==> config.mk <==
export PLATFORM = ihp-sg13g2
export DESIGN_NAME = sync_fifo_flags_flat
export DESIGN_NICKNAME = d
export VERILOG_FILES = /design/src/rtl/sync_fifo_flags_if.sv /design/src/rtl/sync_fifo_flags.sv /design/src/flat_wrapper.sv
export SDC_FILE = /design/constraint.sdc
export NUM_CORES = 1
export LEC_CHECK = 0
export BUFFER_PORTS_ARGS = -buffer_cell sg13g2_buf_4
export CAP_MARGIN = 20
export CORE_MARGIN = 17
export CORE_UTILIZATION = 40
export DETAILED_ROUTE_END_ITERATION = 8
export HOLD_SLACK_MARGIN = 0.06
export SLEW_MARGIN = 15
export SYNTH_ARGS = -nofsm -noshare
export SYNTH_HDL_FRONTEND = slang
export SYNTH_SLANG_ARGS = --single-unit
==> constraint.sdc <==
create_clock -name clk -period 1.4 [get_ports clk]
set_clock_uncertainty 0.2 [all_clocks]
set_input_delay 0.07 -clock clk [delete_from_list [all_inputs] [get_ports clk]]
set_output_delay 0.07 -clock clk [all_outputs]
set_load 0.01 [all_outputs]
==> src/rtl/sync_fifo_flags_if.sv <==
`default_nettype none
// ============================================================================
// Module      : sync_fifo_flags_if
// Description : Bus bundle between a producer/consumer and sync_fifo_flags.
//               The master side pushes/pops and observes status; the slave
//               side is the FIFO itself.
// Revision    : 1.0 - initial release
// ============================================================================
interface sync_fifo_flags_if #(
    parameter int DATA_WIDTH = 8,
    parameter int DATA_DEPTH = 8
);
    localparam int c_CNT_W = $clog2(DATA_DEPTH) + 1;

    logic [DATA_WIDTH-1:0] data_in;
    logic                  wr_en;
    logic                  rd_en;
    logic [DATA_WIDTH-1:0] data_out;
    logic                  empty;
    logic                  full;
    logic                  almost_empty;
    logic                  almost_full;
    logic [c_CNT_W-1:0]    fifo_cnt;
    logic                  overflow;
    logic                  underflow;

    // Producer/consumer view: drives requests, observes data and status.
    modport master (
        output data_in, wr_en, rd_en,
        input  data_out, empty, full, almost_empty, almost_full,
               fifo_cnt, overflow, underflow
    );

    // FIFO view: receives requests, drives data and status.
    modport slave (
        input  data_in, wr_en, rd_en,
        output data_out, empty, full, almost_empty, almost_full,
               fifo_cnt, overflow, underflow
    );
endinterface
`default_nettype wire

==> src/rtl/sync_fifo_flags.sv <==
`default_nettype none
// ============================================================================
// Module      : sync_fifo_flags
// Description : Single-clock FIFO with occupancy counter, programmable
//               almost-full/almost-empty thresholds, registered overflow /
//               underflow pulses and selectable standard or FWFT read mode.
// Revision    : 1.0 - initial release
// ============================================================================
module sync_fifo_flags #(
    parameter int DATA_WIDTH = 8,
    parameter int DATA_DEPTH = 8,
    parameter int AF_LEVEL   = DATA_DEPTH - 2,
    parameter int AE_LEVEL   = 2,
    parameter int FWFT       = 0
) (
    input  wire logic         clk,
    input  wire logic         rst_n,
    sync_fifo_flags_if.slave  bus
);

    localparam int c_PTR_W = $clog2(DATA_DEPTH);
    localparam int c_CNT_W = c_PTR_W + 1;

    localparam logic [c_CNT_W-1:0] c_DEPTH_CNT = c_CNT_W'(DATA_DEPTH);
    localparam logic [c_CNT_W-1:0] c_AF_CNT    = c_CNT_W'(AF_LEVEL);
    localparam logic [c_CNT_W-1:0] c_AE_CNT    = c_CNT_W'(AE_LEVEL);
    localparam logic [c_CNT_W-1:0] c_CNT_ONE   = c_CNT_W'(1);
    localparam logic [c_PTR_W-1:0] c_PTR_ONE   = c_PTR_W'(1);

    // Storage, pointers and occupancy
    logic [DATA_WIDTH-1:0] r_mem [DATA_DEPTH];
    logic [c_PTR_W-1:0]    r_wr_ptr;
    logic [c_PTR_W-1:0]    r_rd_ptr;
    logic [c_CNT_W-1:0]    r_cnt;
    logic                  r_overflow;
    logic                  r_underflow;

    // Decoded status and acceptance
    logic w_empty;
    logic w_full;
    logic w_rd_acc;
    logic w_wr_acc;

    // All flags come straight from the count register, so they track the
    // post-edge occupancy with no additional latency.
    assign w_empty = (r_cnt == '0);
    assign w_full  = (r_cnt == c_DEPTH_CNT);

    // A write into a full FIFO is still accepted when a read frees a slot in
    // the same edge; a read from an empty FIFO is never accepted, even if a
    // write lands simultaneously.
    assign w_rd_acc = bus.rd_en & ~w_empty;
    assign w_wr_acc = bus.wr_en & (~w_full | w_rd_acc);

    assign bus.empty        = w_empty;
    assign bus.full         = w_full;
    assign bus.almost_empty = (r_cnt <= c_AE_CNT);
    assign bus.almost_full  = (r_cnt >= c_AF_CNT);
    assign bus.fifo_cnt     = r_cnt;
    assign bus.overflow     = r_overflow;
    assign bus.underflow    = r_underflow;

    // Memory write port; contents deliberately survive reset.
    always_ff @(posedge clk) begin
        if (w_wr_acc) begin
            r_mem[r_wr_ptr] <= bus.data_in;
        end
    end

    // Pointers advance on acceptance and wrap naturally at DATA_DEPTH.
    always_ff @(posedge clk or negedge rst_n) begin
        if (!rst_n) begin
            r_wr_ptr <= '0;
            r_rd_ptr <= '0;
        end else begin
            if (w_wr_acc) begin
                r_wr_ptr <= r_wr_ptr + c_PTR_ONE;
            end
            if (w_rd_acc) begin
                r_rd_ptr <= r_rd_ptr + c_PTR_ONE;
            end
        end
    end

    // Occupancy: net change of accepted writes minus accepted reads.
    always_ff @(posedge clk or negedge rst_n) begin
        if (!rst_n) begin
            r_cnt <= '0;
        end else begin
            case ({w_wr_acc, w_rd_acc})
                2'b10:   r_cnt <= r_cnt + c_CNT_ONE;
                2'b01:   r_cnt <= r_cnt - c_CNT_ONE;
                default: r_cnt <= r_cnt;
            endcase
        end
    end

    // Error pulses: a single cycle per rejected request.
    always_ff @(posedge clk or negedge rst_n) begin
        if (!rst_n) begin
            r_overflow  <= 1'b0;
            r_underflow <= 1'b0;
        end else begin
            r_overflow  <= bus.wr_en & ~w_wr_acc;
            r_underflow <= bus.rd_en & ~w_rd_acc;
        end
    end

    generate
        if (FWFT != 0) begin : g_fwft
            // Head word is presented combinationally; zero while empty so a
            // stale entry never leaks out after a drain or a reset.
            assign bus.data_out = w_empty ? '0 : r_mem[r_rd_ptr];
        end else begin : g_std
            logic [DATA_WIDTH-1:0] r_data_out;

            // Registered read: load the head on an accepted pop, else hold.
            always_ff @(posedge clk or negedge rst_n) begin
                if (!rst_n) begin
                    r_data_out <= '0;
                end else if (w_rd_acc) begin
                    r_data_out <= r_mem[r_rd_ptr];
                end
            end

            assign bus.data_out = r_data_out;
        end
    endgenerate

endmodule
`default_nettype wire
==> src/flat_wrapper.sv <==
// flat-port wrapper written by rule: the top's interface ports become plain ports
module sync_fifo_flags_flat 
#(
    parameter int DATA_WIDTH = 8,
    parameter int DATA_DEPTH = 8,
    parameter int AF_LEVEL   = DATA_DEPTH - 2,
    parameter int AE_LEVEL   = 2,
    parameter int FWFT       = 0
)
  (clk, rst_n, bus_data_in, bus_wr_en, bus_rd_en, bus_data_out, bus_empty, bus_full, bus_almost_empty, bus_almost_full, bus_fifo_cnt, bus_overflow, bus_underflow);
  sync_fifo_flags_if #(.DATA_WIDTH(DATA_WIDTH), .DATA_DEPTH(DATA_DEPTH)) bus_i ();
  input  wire logic clk;
  input  wire logic rst_n;
  input wire logic [$bits(bus_i.data_in)-1:0] bus_data_in;
  input wire logic [$bits(bus_i.wr_en)-1:0] bus_wr_en;
  input wire logic [$bits(bus_i.rd_en)-1:0] bus_rd_en;
  output wire logic [$bits(bus_i.data_out)-1:0] bus_data_out;
  output wire logic [$bits(bus_i.empty)-1:0] bus_empty;
  output wire logic [$bits(bus_i.full)-1:0] bus_full;
  output wire logic [$bits(bus_i.almost_empty)-1:0] bus_almost_empty;
  output wire logic [$bits(bus_i.almost_full)-1:0] bus_almost_full;
  output wire logic [$bits(bus_i.fifo_cnt)-1:0] bus_fifo_cnt;
  output wire logic [$bits(bus_i.overflow)-1:0] bus_overflow;
  output wire logic [$bits(bus_i.underflow)-1:0] bus_underflow;
  assign bus_i.data_in = bus_data_in;
  assign bus_i.wr_en = bus_wr_en;
  assign bus_i.rd_en = bus_rd_en;
  assign bus_data_out = bus_i.data_out;
  assign bus_empty = bus_i.empty;
  assign bus_full = bus_i.full;
  assign bus_almost_empty = bus_i.almost_empty;
  assign bus_almost_full = bus_i.almost_full;
  assign bus_fifo_cnt = bus_i.fifo_cnt;
  assign bus_overflow = bus_i.overflow;
  assign bus_underflow = bus_i.underflow;
  sync_fifo_flags #(.DATA_WIDTH(DATA_WIDTH), .DATA_DEPTH(DATA_DEPTH), .AF_LEVEL(AF_LEVEL), .AE_LEVEL(AE_LEVEL), .FWFT(FWFT)) u_core (.clk(clk), .rst_n(rst_n), .bus(bus_i));
endmodule
==> results of run 1 <==
-- synthesized netlist by cell type (all sizes together) (3+ instances only) --
cell type and count:
nor2 4, mux4 8, and2 6, nand4 6, and4 4, nand2 10, nand2b 35, a21oi 4
mux2 64, nor2b 6, dfrbpq 84, buf 25, o21ai 42, inv 3, xnor2 6, nand3 9
-- through the flow --
stage,cell area (sq um),hold slack (ns),worst slack [ns],total power (W),instances
global route,8890,0.0896,-0.00174,0.0102,476
finish,8890,0.0851,0.0816,0.00968,476
CTS,8870,0.0872,0.0324,0.00974,476
global placement,8230,0.0367,0.0708,0.00811,436
detailed placement,8230,0.0434,0.0326,0.00819,436
floorplan,7730,-0.0330,0.102,0.00731,390
-- layer usage --
layer   part of all wire  up-vias  global-route usage
Metal2              0.51     1189               0.141
Metal3              0.47       29              0.0994
Metal1                 -     1460                   -
Metal5                 0        -                   0
Metal4             0.018        0             0.00304
-- cell families (layout without fill, tap and decap cells) --
family	Yosys count	count (layout)	synth area share
flip-flops	84	84	0.566
multiplexers	72	72	0.202
buffers and inverters	28	114	0.0434
AO/OA/AOI/OAI	48	48	0.0609
AND/OR/NAND/NOR	88	88	0.115
XOR/XNOR	6	6	0.0120
other	1	64	0.000998
-- path summary, 6_finish.rpt --
check | startpoint | slack, ns | cells past startpoint | endpoint
worst max register to register | u_core.bus.fifo_cnt[3]$_DFFE_PN0P_ | 0.08 | 6 | u_core.r_mem[6][6]$_DFFE_PP_
worst min register to register | u_core.bus.data_out[0]$_DFFE_PN0P_ | 0.09 | 2 | u_core.bus.data_out[0]$_DFFE_PN0P_
min in group asynchronous | rst_n | 0.12 | 2 | u_core.bus.data_out[6]$_DFFE_PN0P_
worst min-delay path | u_core.bus.data_out[0]$_DFFE_PN0P_ | 0.09 | 2 | u_core.bus.data_out[0]$_DFFE_PN0P_
max in group asynchronous | rst_n | 0.57 | 3 | u_core.bus.fifo_cnt[2]$_DFFE_PN0P_
worst max-delay path | u_core.bus.fifo_cnt[3]$_DFFE_PN0P_ | 0.08 | 6 | u_core.r_mem[6][6]$_DFFE_PP_
-- state kept, by name, indices dropped and copies added, names as in the netlist --
signal,flops
u_core.r_wr_ptr,3
u_core.bus.data_out,8
u_core.bus.fifo_cnt,4
u_core.r_rd_ptr,3
u_core.bus.overflow,1
u_core.bus.underflow,1
u_core.r_mem,64
-- worst max-delay path, stage by stage (launching register included) --
cell and delay, ns:
dfrbpq_1 0.18, nor2b_1 0.13, nand3b_1 0.14, buf_2 0.14, nand4_1 0.09, buf_2 0.14
mux2_1 0.18
-- report_power, final --
| group | switching (W) | internal (W) |
|---|---|---|
| clock network | 0.000620 | 0.000887 |
| logic | 0.00118 | 0.00171 |
| registers | 0.000437 | 0.00485 |
-- final cells by class --
class / instances / area, sq um / area share
flip-flops and latches: 84 / 4120 / 0.463
multi-input cells: 214 / 2840 / 0.319
repair buffers: 82 / 1000 / 0.113
tie cells: 64 / 464 / 0.0522
clock buffers: 17 / 392 / 0.0441
clock inverters: 12 / 65.3 / 0.00735
inverters: 3 / 16.3 / 0.00184
-- what timing repair did --
| item | in CTS | in global routing |
|---|---|---|
| endpoints found under the hold margin | 104 | 0 |
| setup endpoints to repair | 0 | 31 |
| gates resized for setup | 0 | 7 |
| hold buffers | 11 | 0 |
==> results.py, run 1 <==
metrics = {
    "run_status": {
        "status": "finished, violations left",
        "violated_checks": "fanout limit",
    },
    "global_route": {
        "antenna_found_initial": 0,
        "grt_pass1_vias": 2932,
        "grt_first_pass_wirelength_mm": 19.0,
        "grt_usage": 0.0597,
        "globalRouteOverflowTotal": 0,
        "pin_count_of_the_biggest_net_entering_global_routing": 17,
    },
    "critical_path": {
        "worst-endpoint-arrival_ns": 1.33,
        "criticalPathCategory": "flop to flop",
        "endpoint_kind": "flop",
        "worst-path-max-fanout": 8,
        "timing.critical_path.required_ns": 1.41,
        "startpoint_type": "flop",
    },
    "detailed_routing": {
        "post-route-drc-count": 0,
        "route.metal3.wl_mm": 5.45,
        "routed_wire_length_per_instance_um": 24.5,
        "wirelength_mm": 11.7,
        "dr.first_iter.drc_count": 118,
        "metal2_length_mm": 6.00,
        "first_pass_iters": 4,
        "vias_per_cell": 5.63,
        "detail-route-antenna-nets": 0,
        "metal4WireLength_um": 207,
        "dr_total_vias": 2678,
    },
    "die": {
        "boundaryPins": 30,
        "cell_row_count": 35,
        "core_sq_mm": 0.0178,
        "effective_utilization_at_floorplan": 0.409,
        "die_height_um": 169,
        "tap_cells": 0,
        "die_width_um": 169,
        "die_area_sq_mm": 0.0285,
    },
    "place": {
        "buffer_ports.inserted": 29,
        "dpl.hpwl_mm": 8.64,
        "final_weighted_congestion_in_routability_driven_placement": 0.452,
    },
    "timing": {
        "drv_fanout": 1,
        "timing_worst_slew_pin_value_ns": 0.239,
        "final_min_period_over_clock_period": 0.942,
        "slew-limit-headroom": 0.905,
        "final_hold_viol_count": 0,
        "timing_max_transition_violations_final": 0,
        "fin_tns_setup_ns": 0,
        "highest_attainable_clock_frequency_mhz": 758,
        "final_period_minus_worst_setup_slack_ns": 1.32,
        "setup_viol_count_final": 0,
    },
    "hold_path": {
        "hold_path.class": "flop to flop",
    },
    "flow_run": {
        "cap_viol_max_count": 0,
    },
    "synth": {
        "distinct_cell_type_count_of_the_synthesized_netlist": 30,
        "yosys_warnings": 1,
        "postSynthRegisterBits": 84,
        "netlist_instances": 327,
        "synthesis.area_per_instance_sq_um": 22.2,
        "synth_top_cell_by_area": "dfrbpq_1",
        "synth_area_sq_mm": 0.00727,
        "synth.area.top_cells": "dfrbpq_1 (57%), mux2_1 (16%), o21ai_1 (5.2%)",
        "synth_seq_area_share": 0.566,
        "synthDominantCellAreaShare": 0.566,
        "synth_ff_type": "dfrbpq_1",
    },
    "clocking": {
        "cts_sinks": 84,
        "path_clk_slew_ns": 0.03,
        "cts_tree": "done",
        "worst_skew_pair.late_latency_ns": 0.33,
        "cts_root_cell": "buf_4",
        "cts-root-to-sink-buffers": 2,
        "cts.repair_timing.setup_buffer_count": 0,
        "numCtsBuffers": 17,
        "htree_num_levels": 4,
    },
    "cells_and_area": {
        "final_layout_size_suffix_gt1_frac": 0.143,
        "post-route-util": 0.500,
        "most-common-layout-cells": "dfrbpq_1 (84), mux2_1 (64), tiehi (64)",
        "antenna_cells_inserted": 0,
        "nNetsFinal": 478,
        "area_added_between_synthesis_and_finish_pct": 22.3,
        "n_fill_cell": 1000,
        "mostFrequentLayoutCell": "dfrbpq_1",
    },
    "power": {
        "p_leak_nw": 614,
        "ir_worst_vdd_mv": 5.78,
        "power-per-cell-area_mw_per_mm2": 1090,
    },
}
(Power assumes the default switching activity.)
==> inputs of run 2 (changes only) <==
--- a/config.mk
+++ b/config.mk
@@ -5,7 +5,7 @@
 export SDC_FILE = /design/constraint.sdc
 export NUM_CORES = 1
 export LEC_CHECK = 0
-export BUFFER_PORTS_ARGS = -buffer_cell sg13g2_buf_4
+export BUFFER_PORTS_ARGS = -buffer_cell sg13g2_buf_2
 export CAP_MARGIN = 20
 export CORE_MARGIN = 17
 export CORE_UTILIZATION = 40
==> run 2 against run 1 <==
  * The flow still finishes with violations (fanout limit)
  * Sequential power about the same
  * Setup slack better by 0.015 ns
  * Global-route usage down 0.16 points
  * Largest power group unchanged
==> results.py, run 2 (synthesis gave the netlist of run 1 again) <==
metrics = {
    "timing": {
        "timing_max_transition_violations_final": 0,
        "setup_viol_count_final": 0,
        "timing_worst_slew_pin_value_ns": 0.264,
        "highest_attainable_clock_frequency_mhz": 767,
        "final_period_minus_worst_setup_slack_ns": 1.30,
        "fin_tns_setup_ns": 0,
        "final_min_period_over_clock_period": 0.931,
        "slew-limit-headroom": 0.895,
        "final_hold_viol_count": 0,
        "drv_fanout": 1,
        "rsz0062_at_grt": "no",
    },
    "critical_path": {
        "critical_path_cell_count": 6,
        "cp_dominant_cell_by_count": "buf_2",
        "worst_r2r_path_depth": 6,
        "criticalPathCategory": "flop to flop",
        "worst_setup_slack_for_register_to_register_paths_ns": 0.1,
        "endpoint_kind": "flop",
        "timing.critical_path.required_ns": 1.42,
        "critical_path.startpoint": "u_core.bus.fifo_cnt[3]$_DFFE_PN0P_",
        "startpoint_type": "flop",
        "crit_slowest_cell": "nand4_1",
        "worst-path-max-fanout": 8,
        "crit_path_end": "u_core.r_mem[2][5]$_DFFE_PP_",
        "timing.rr.end": "u_core.r_mem[2][5]$_DFFE_PP_",
        "worst-endpoint-arrival_ns": 1.32,
        "worst_path_dominant_cell_family": "simple AND/OR/NAND/NOR gates",
        "critical_path_buf_inv_count": 2,
        "crit_chain": "nor2b_2, nand3b_1, buf_2, nand4_1, buf_2, mux2_1",
        "crit-reg2reg-launch": "u_core.bus.fifo_cnt[3]$_DFFE_PN0P_",
        "slowest_delay_ns": 0.20,
    },
    "run_status": {
        "status": "finished, violations left",
        "violated_checks": "fanout limit",
    },
    "clocking": {
        "cts-root-to-sink-buffers": 2,
        "cts_sinks": 84,
        "cts_root_cell": "buf_4",
        "cts.repair_timing.setup_buffer_count": 0,
        "worst_skew_pair.late_latency_ns": 0.34,
        "htree_num_levels": 4,
        "cts_tree": "done",
        "path_clk_slew_ns": 0.03,
        "numCtsBuffers": 17,
    },
    "detailed_routing": {
        "dr_total_vias": 2640,
        "first_pass_iters": 4,
        "wirelength_mm": 11.6,
        "routed_wire_length_per_instance_um": 24.2,
        "dr.first_iter.drc_count": 126,
        "detail-route-antenna-nets": 0,
        "post-route-drc-count": 0,
        "vias_per_cell": 5.53,
    },
    "cells_and_area": {
        "mostFrequentLayoutCell": "dfrbpq_1",
        "most-common-layout-cells": "dfrbpq_1 (84), mux2_1 (64), tiehi (64)",
        "largest_reg_flops": 64,
        "antenna_cells_inserted": 0,
        "post-route-util": 0.492,
        "nNetsFinal": 479,
        "area_added_between_synthesis_and_finish_pct": 20.3,
        "regMostFlops": "u_core.r_mem",
        "final_layout_size_suffix_gt1_frac": 0.140,
        "n_fill_cell": 1011,
    },
    "power": {
        "ir_worst_vdd_mv": 35.3,
        "power-per-cell-area_mw_per_mm2": 1100,
        "p_leak_nw": 619,
    },
    "flow_run": {
        "cap_viol_max_count": 0,
    },
    "global_route": {
        "globalRouteOverflowTotal": 0,
        "antenna_found_initial": 0,
        "grt_pass1_vias": 2841,
        "grt_usage": 0.0581,
        "pin_count_of_the_biggest_net_entering_global_routing": 17,
        "grt_first_pass_wirelength_mm": 18.5,
    },
    "die": {
        "die_width_um": 169,
        "tap_cells": 0,
        "die_area_sq_mm": 0.0285,
        "core_sq_mm": 0.0178,
        "boundaryPins": 30,
        "cell_row_count": 35,
        "effective_utilization_at_floorplan": 0.409,
        "die_height_um": 169,
    },
    "place": {
        "dpl.hpwl_mm": 8.66,
        "final_weighted_congestion_in_routability_driven_placement": 0.451,
        "buffer_ports.inserted": 29,
    },
    "hold_path": {
        "hold_path.class": "flop to flop",
    },
}
==> run 2: repair_timing <==
action                                  CTS  global route
endpoints found under the setup margin    0            59
resized for setup                         0             4
hold buffers                             11             0
hold endpoints to repair                 95             0
==> run 2: metal layers <==
| layer | track usage | share of wire | wire, um |
|---|---|---|---|
| Metal2 | 0.141 | 0.52 | 5980 |
| Metal3 | 0.0961 | 0.47 | 5470 |
| Metal4 | 0 | 0.0098 | 113 |
| Metal5 | 0 | 0.00035 | 4 |
==> run 2: how the worst min path moves through the flow <==
stage	startpoint	end	cells after the start
after detailed placement	bus_rd_en	u_core.bus.underflow$_DFF_PN0_	2
after floorplan	rst_n	u_core.bus.data_out[0]$_DFFE_PN0P_	0
after global routing	rst_n	u_core.bus.data_out[6]$_DFFE_PN0P_	2
after CTS	bus_rd_en	u_core.bus.underflow$_DFF_PN0_	3
after global placement	bus_rd_en	u_core.bus.underflow$_DFF_PN0_	2
final	u_core.bus.data_out[1]$_DFFE_PN0P_	u_core.bus.data_out[1]$_DFFE_PN0P_	2
==> run 2: through the flow <==
step                      hold WS, ns  instance area, sq um  instances  setup WS (ns)  total power, W
after floorplan               -0.0330                  7730        390          0.102         0.00731
after global placement         0.0561                  8090        437         0.0629         0.00803
after detailed placement       0.0561                  8090        437         0.0534         0.00812
after CTS                      0.0824                  8730        477         0.0430         0.00965
after global routing           0.0997                  8740        477        0.00136          0.0101
final                          0.0824                  8740        477         0.0962         0.00958
==> run 2: power breakdown <==
part	internal (W)	switching, W
Combinational	0.00163	0.00116
Clock	0.000887	0.000611
Sequential	0.00485	0.000435
==> run 2: cell type report <==
| type | instances | area, sq um | share of cell area |
|---|---|---|---|
| tie cells | 64 | 464 | 0.0531 |
| clock inverters | 12 | 65.3 | 0.00747 |
| inverters | 3 | 16.3 | 0.00187 |
| clock buffers | 17 | 392 | 0.0448 |
| repair buffers | 83 | 855 | 0.0977 |
| multi-input cells | 214 | 2840 | 0.324 |
| flip-flops and latches | 84 | 4120 | 0.471 |
==> run 2: worst reg2reg max path, stage by stage (launching register included) <==
cell and delay (ns):
dfrbpq_1 0.19, nor2b_2 0.09, nand3b_1 0.05, buf_2 0.12
nand4_1 0.20, buf_2 0.18, mux2_1 0.15
==> inputs of run 3 (changes only) <==
==> constraint.sdc (replaced) <==
create_clock -name clk -period 1.2 [get_ports clk]
set_clock_uncertainty 0.2 [all_clocks]
set_input_delay 0.06 -clock clk [delete_from_list [all_inputs] [get_ports clk]]
set_output_delay 0.06 -clock clk [all_outputs]
set_load 0.01 [all_outputs]
==> run 3 against run 2 <==
  * The flow finishes with violations (fanout limit, setup timing)
  * Sequential power rose by 17%
  * Power rose by 25%
  * Clock power rose by 23%
  * Design area rose by 8.0%
  * First-iteration DRC count rose by 6.3%
  * Clock-buffer cell count rose by 3
  * Setup slack got worse by 0.14 ns
  * Sequential share of layout area fell by 3.4 points
  * Die area did not move
  * Final cell count rose by 6.5%
  * Combinational power rose by 41%
  * Worst hold slack barely moved
  * Largest cell class unchanged
==> results.py, run 3 (synthesis gave the netlist of run 1 again) <==
metrics = {
    "timing": {
        "final_period_minus_worst_setup_slack_ns": 1.25,
        "fin_tns_setup_ns": -1.31,
        "final_hold_viol_count": 0,
        "setup_viol_count_final": 45,
        "timing_worst_slew_pin_value_ns": 0.237,
        "final_min_period_over_clock_period": 1.04,
        "drv_fanout": 1,
        "slew-limit-headroom": 0.906,
        "rsz0062_at_grt": "yes",
        "highest_attainable_clock_frequency_mhz": 802,
        "final_critical_path_setup_slack_ns": -0.0474,
        "timing_max_transition_violations_final": 0,
    },
    "cells_and_area": {
        "n_fill_cell": 911,
        "regMostFlops": "u_core.r_mem",
        "area_used_by_multi_input_combinational_logic_sq_mm": 0.00288,
        "largest_reg_flops": 64,
        "finalNonFillerCells": 508,
        "area_added_between_synthesis_and_finish_pct": 29.9,
        "final-seq-area_sq_mm": 0.00412,
        "final_layout_size_suffix_gt1_frac": 0.211,
        "layout_cell_area_excl_fill_sq_mm": 0.00945,
        "antenna_cells_inserted": 0,
        "post-route-util": 0.531,
        "most-common-layout-cells": "dfrbpq_1 (79), mux2_1 (64), tiehi (64)",
        "nNetsFinal": 507,
        "mostFrequentLayoutCell": "dfrbpq_1",
    },
    "detailed_routing": {
        "dr.first_iter.drc_count": 134,
        "dr_total_vias": 2791,
        "metal4WireLength_um": 129,
        "detail-route-antenna-nets": 0,
        "first_pass_iters": 4,
        "metal2_length_mm": 6.50,
        "post-route-drc-count": 0,
        "routed_wire_length_per_instance_um": 24.6,
        "wirelength_mm": 12.5,
        "vias_per_cell": 5.49,
        "route.metal3.wl_mm": 5.88,
    },
    "clocking": {
        "cts_sinks": 84,
        "path_clk_slew_ns": 0.04,
        "cts_tree": "done",
        "cts-root-to-sink-buffers": 2,
        "worst_skew_pair.late_latency_ns": 0.33,
        "htree_num_levels": 4,
        "cts_root_cell": "buf_4",
        "numCtsBuffers": 17,
    },
    "run_status": {
        "violated_checks": "fanout limit, setup timing",
        "status": "finished, violations left",
    },
    "critical_path": {
        "worst-endpoint-arrival_ns": 1.23,
        "criticalPathCategory": "flop to flop",
        "timing.rr.end": "u_core.bus.fifo_cnt[0]$_DFFE_PN0P_",
        "crit_path_end": "u_core.bus.fifo_cnt[0]$_DFFE_PN0P_",
        "startpoint_type": "flop",
        "crit-reg2reg-launch": "u_core.bus.fifo_cnt[1]$_DFFE_PN0P_",
        "critical_path.startpoint": "u_core.bus.fifo_cnt[1]$_DFFE_PN0P_",
        "timing.critical_path.required_ns": 1.19,
        "worst_r2r_path_depth": 5,
        "endpoint_kind": "flop",
        "worst-path-max-fanout": 5,
        "crit_slowest_cell": "dfrbpq_2",
        "worst_setup_slack_for_register_to_register_paths_ns": -0.05,
        "critical_path_cell_count": 5,
        "critical_path_buf_inv_count": 1,
        "crit_chain": "buf_8, nor4_2, nand2b_2, nand3_1, a221oi_1",
        "worst_path_dominant_cell_family": "simple AND/OR/NAND/NOR gates",
        "slowest_delay_ns": 0.20,
    },
    "place": {
        "final_weighted_congestion_in_routability_driven_placement": 0.447,
        "buffer_ports.inserted": 29,
        "detailed_place.area_sq_mm": 0.00843,
        "dpl.hpwl_mm": 9.02,
        "placed_cells": 453,
    },
    "die": {
        "cell_row_count": 35,
        "effective_utilization_at_floorplan": 0.409,
        "die_width_um": 169,
        "die_area_sq_mm": 0.0285,
        "die_height_um": 169,
        "boundaryPins": 30,
        "tap_cells": 0,
        "core_sq_mm": 0.0178,
    },
    "global_route": {
        "antenna_found_initial": 0,
        "grt_usage": 0.0626,
        "grt_first_pass_wirelength_mm": 20.0,
        "globalRouteOverflowTotal": 0,
        "grt_pass1_vias": 2974,
        "pin_count_of_the_biggest_net_entering_global_routing": 17,
    },
    "power": {
        "power-per-cell-area_mw_per_mm2": 1270,
        "p_leak_nw": 603,
        "ir_worst_vdd_mv": 6.34,
    },
    "flow_run": {
        "cap_viol_max_count": 0,
    },
    "hold_path": {
        "hold_path.class": "flop to flop",
    },
}
[run 3: changes by cell type in the layout (fill, tap and decap cells not counted), moves of 2 or more]
cell / before / now
buf_8: 19 / 40
buf_1: 27 / 35
nand2_1: 10 / 3
nand2_2: 0 / 7
dfrbpq_1: 84 / 79
dfrbpq_2: 0 / 5
buf_16: 0 / 2
[run 3: metal layers]
metal	global-route usage	share of wire	up-vias
Metal4	0	0.010	0
Metal2	0.151	0.52	1239
Metal3	0.105	0.47	30
Metal5	0	0	-
Metal1	-	-	1522
[run 3: layout make-up]
type	instances	share of cell area
Inverter	3	0.00173
Clock buffer	20	0.0438
Sequential cell	84	0.437
Tie cell	64	0.0492
Timing Repair Buffer	111	0.157
Clock inverter	12	0.00692
Multi-Input combinational cell	214	0.305
[run 3: worst min-delay path: stages (launching register included)]
cell	delay, ns
dfrbpq_1	0.18
nand2_2	0.03
o21ai_1	0.04
[run 3: power by group]
group	internal [W]	switching (W)
clock	0.00106	0.000779
combinational	0.00244	0.00150
sequential	0.00567	0.000529
[run 3: per-stage QoR]
stage | setup slack, ns | total power (W) | hold WS, ns
global route | -0.103 | 0.0126 | 0.100
global placement | -0.0621 | 0.00968 | 0.0715
floorplan | -0.0451 | 0.00855 | -0.0430
finish | -0.0474 | 0.0120 | 0.0821
detailed placement | -0.0821 | 0.00976 | 0.0753
CTS | -0.0369 | 0.0118 | -0.202
[run 3: worst min-delay path by stage]
stage / cells after the start / to / slack, ns / startpoint
floorplan: 0 / u_core.bus.data_out[0]$_DFFE_PN0P_ / -0.04 / rst_n
global placement: 2 / u_core.bus.data_out[6]$_DFFE_PN0P_ / 0.07 / u_core.bus.data_out[6]$_DFFE_PN0P_
global route: 2 / u_core.bus.data_out[6]$_DFFE_PN0P_ / 0.10 / u_core.bus.data_out[6]$_DFFE_PN0P_
CTS: 2 / u_core.r_mem[1][1]$_DFFE_PP_ / -0.20 / bus_data_in[1]
finish: 2 / u_core.bus.data_out[3]$_DFFE_PN0P_ / 0.08 / u_core.bus.data_out[3]$_DFFE_PN0P_
detailed placement: 2 / u_core.bus.data_out[1]$_DFFE_PN0P_ / 0.08 / u_core.bus.data_out[1]$_DFFE_PN0P_
[run 3: timing repair]
| action | CTS | global route |
|---|---|---|
| hold endpoints to repair | 102 | 8 |
| resized for setup | 16 | 23 |
| hold buffers | 10 | 1 |
| setup endpoints to repair | 76 | 79 |
| pin swaps | 6 | 7 |
| setup buffers | 6 | 10 |
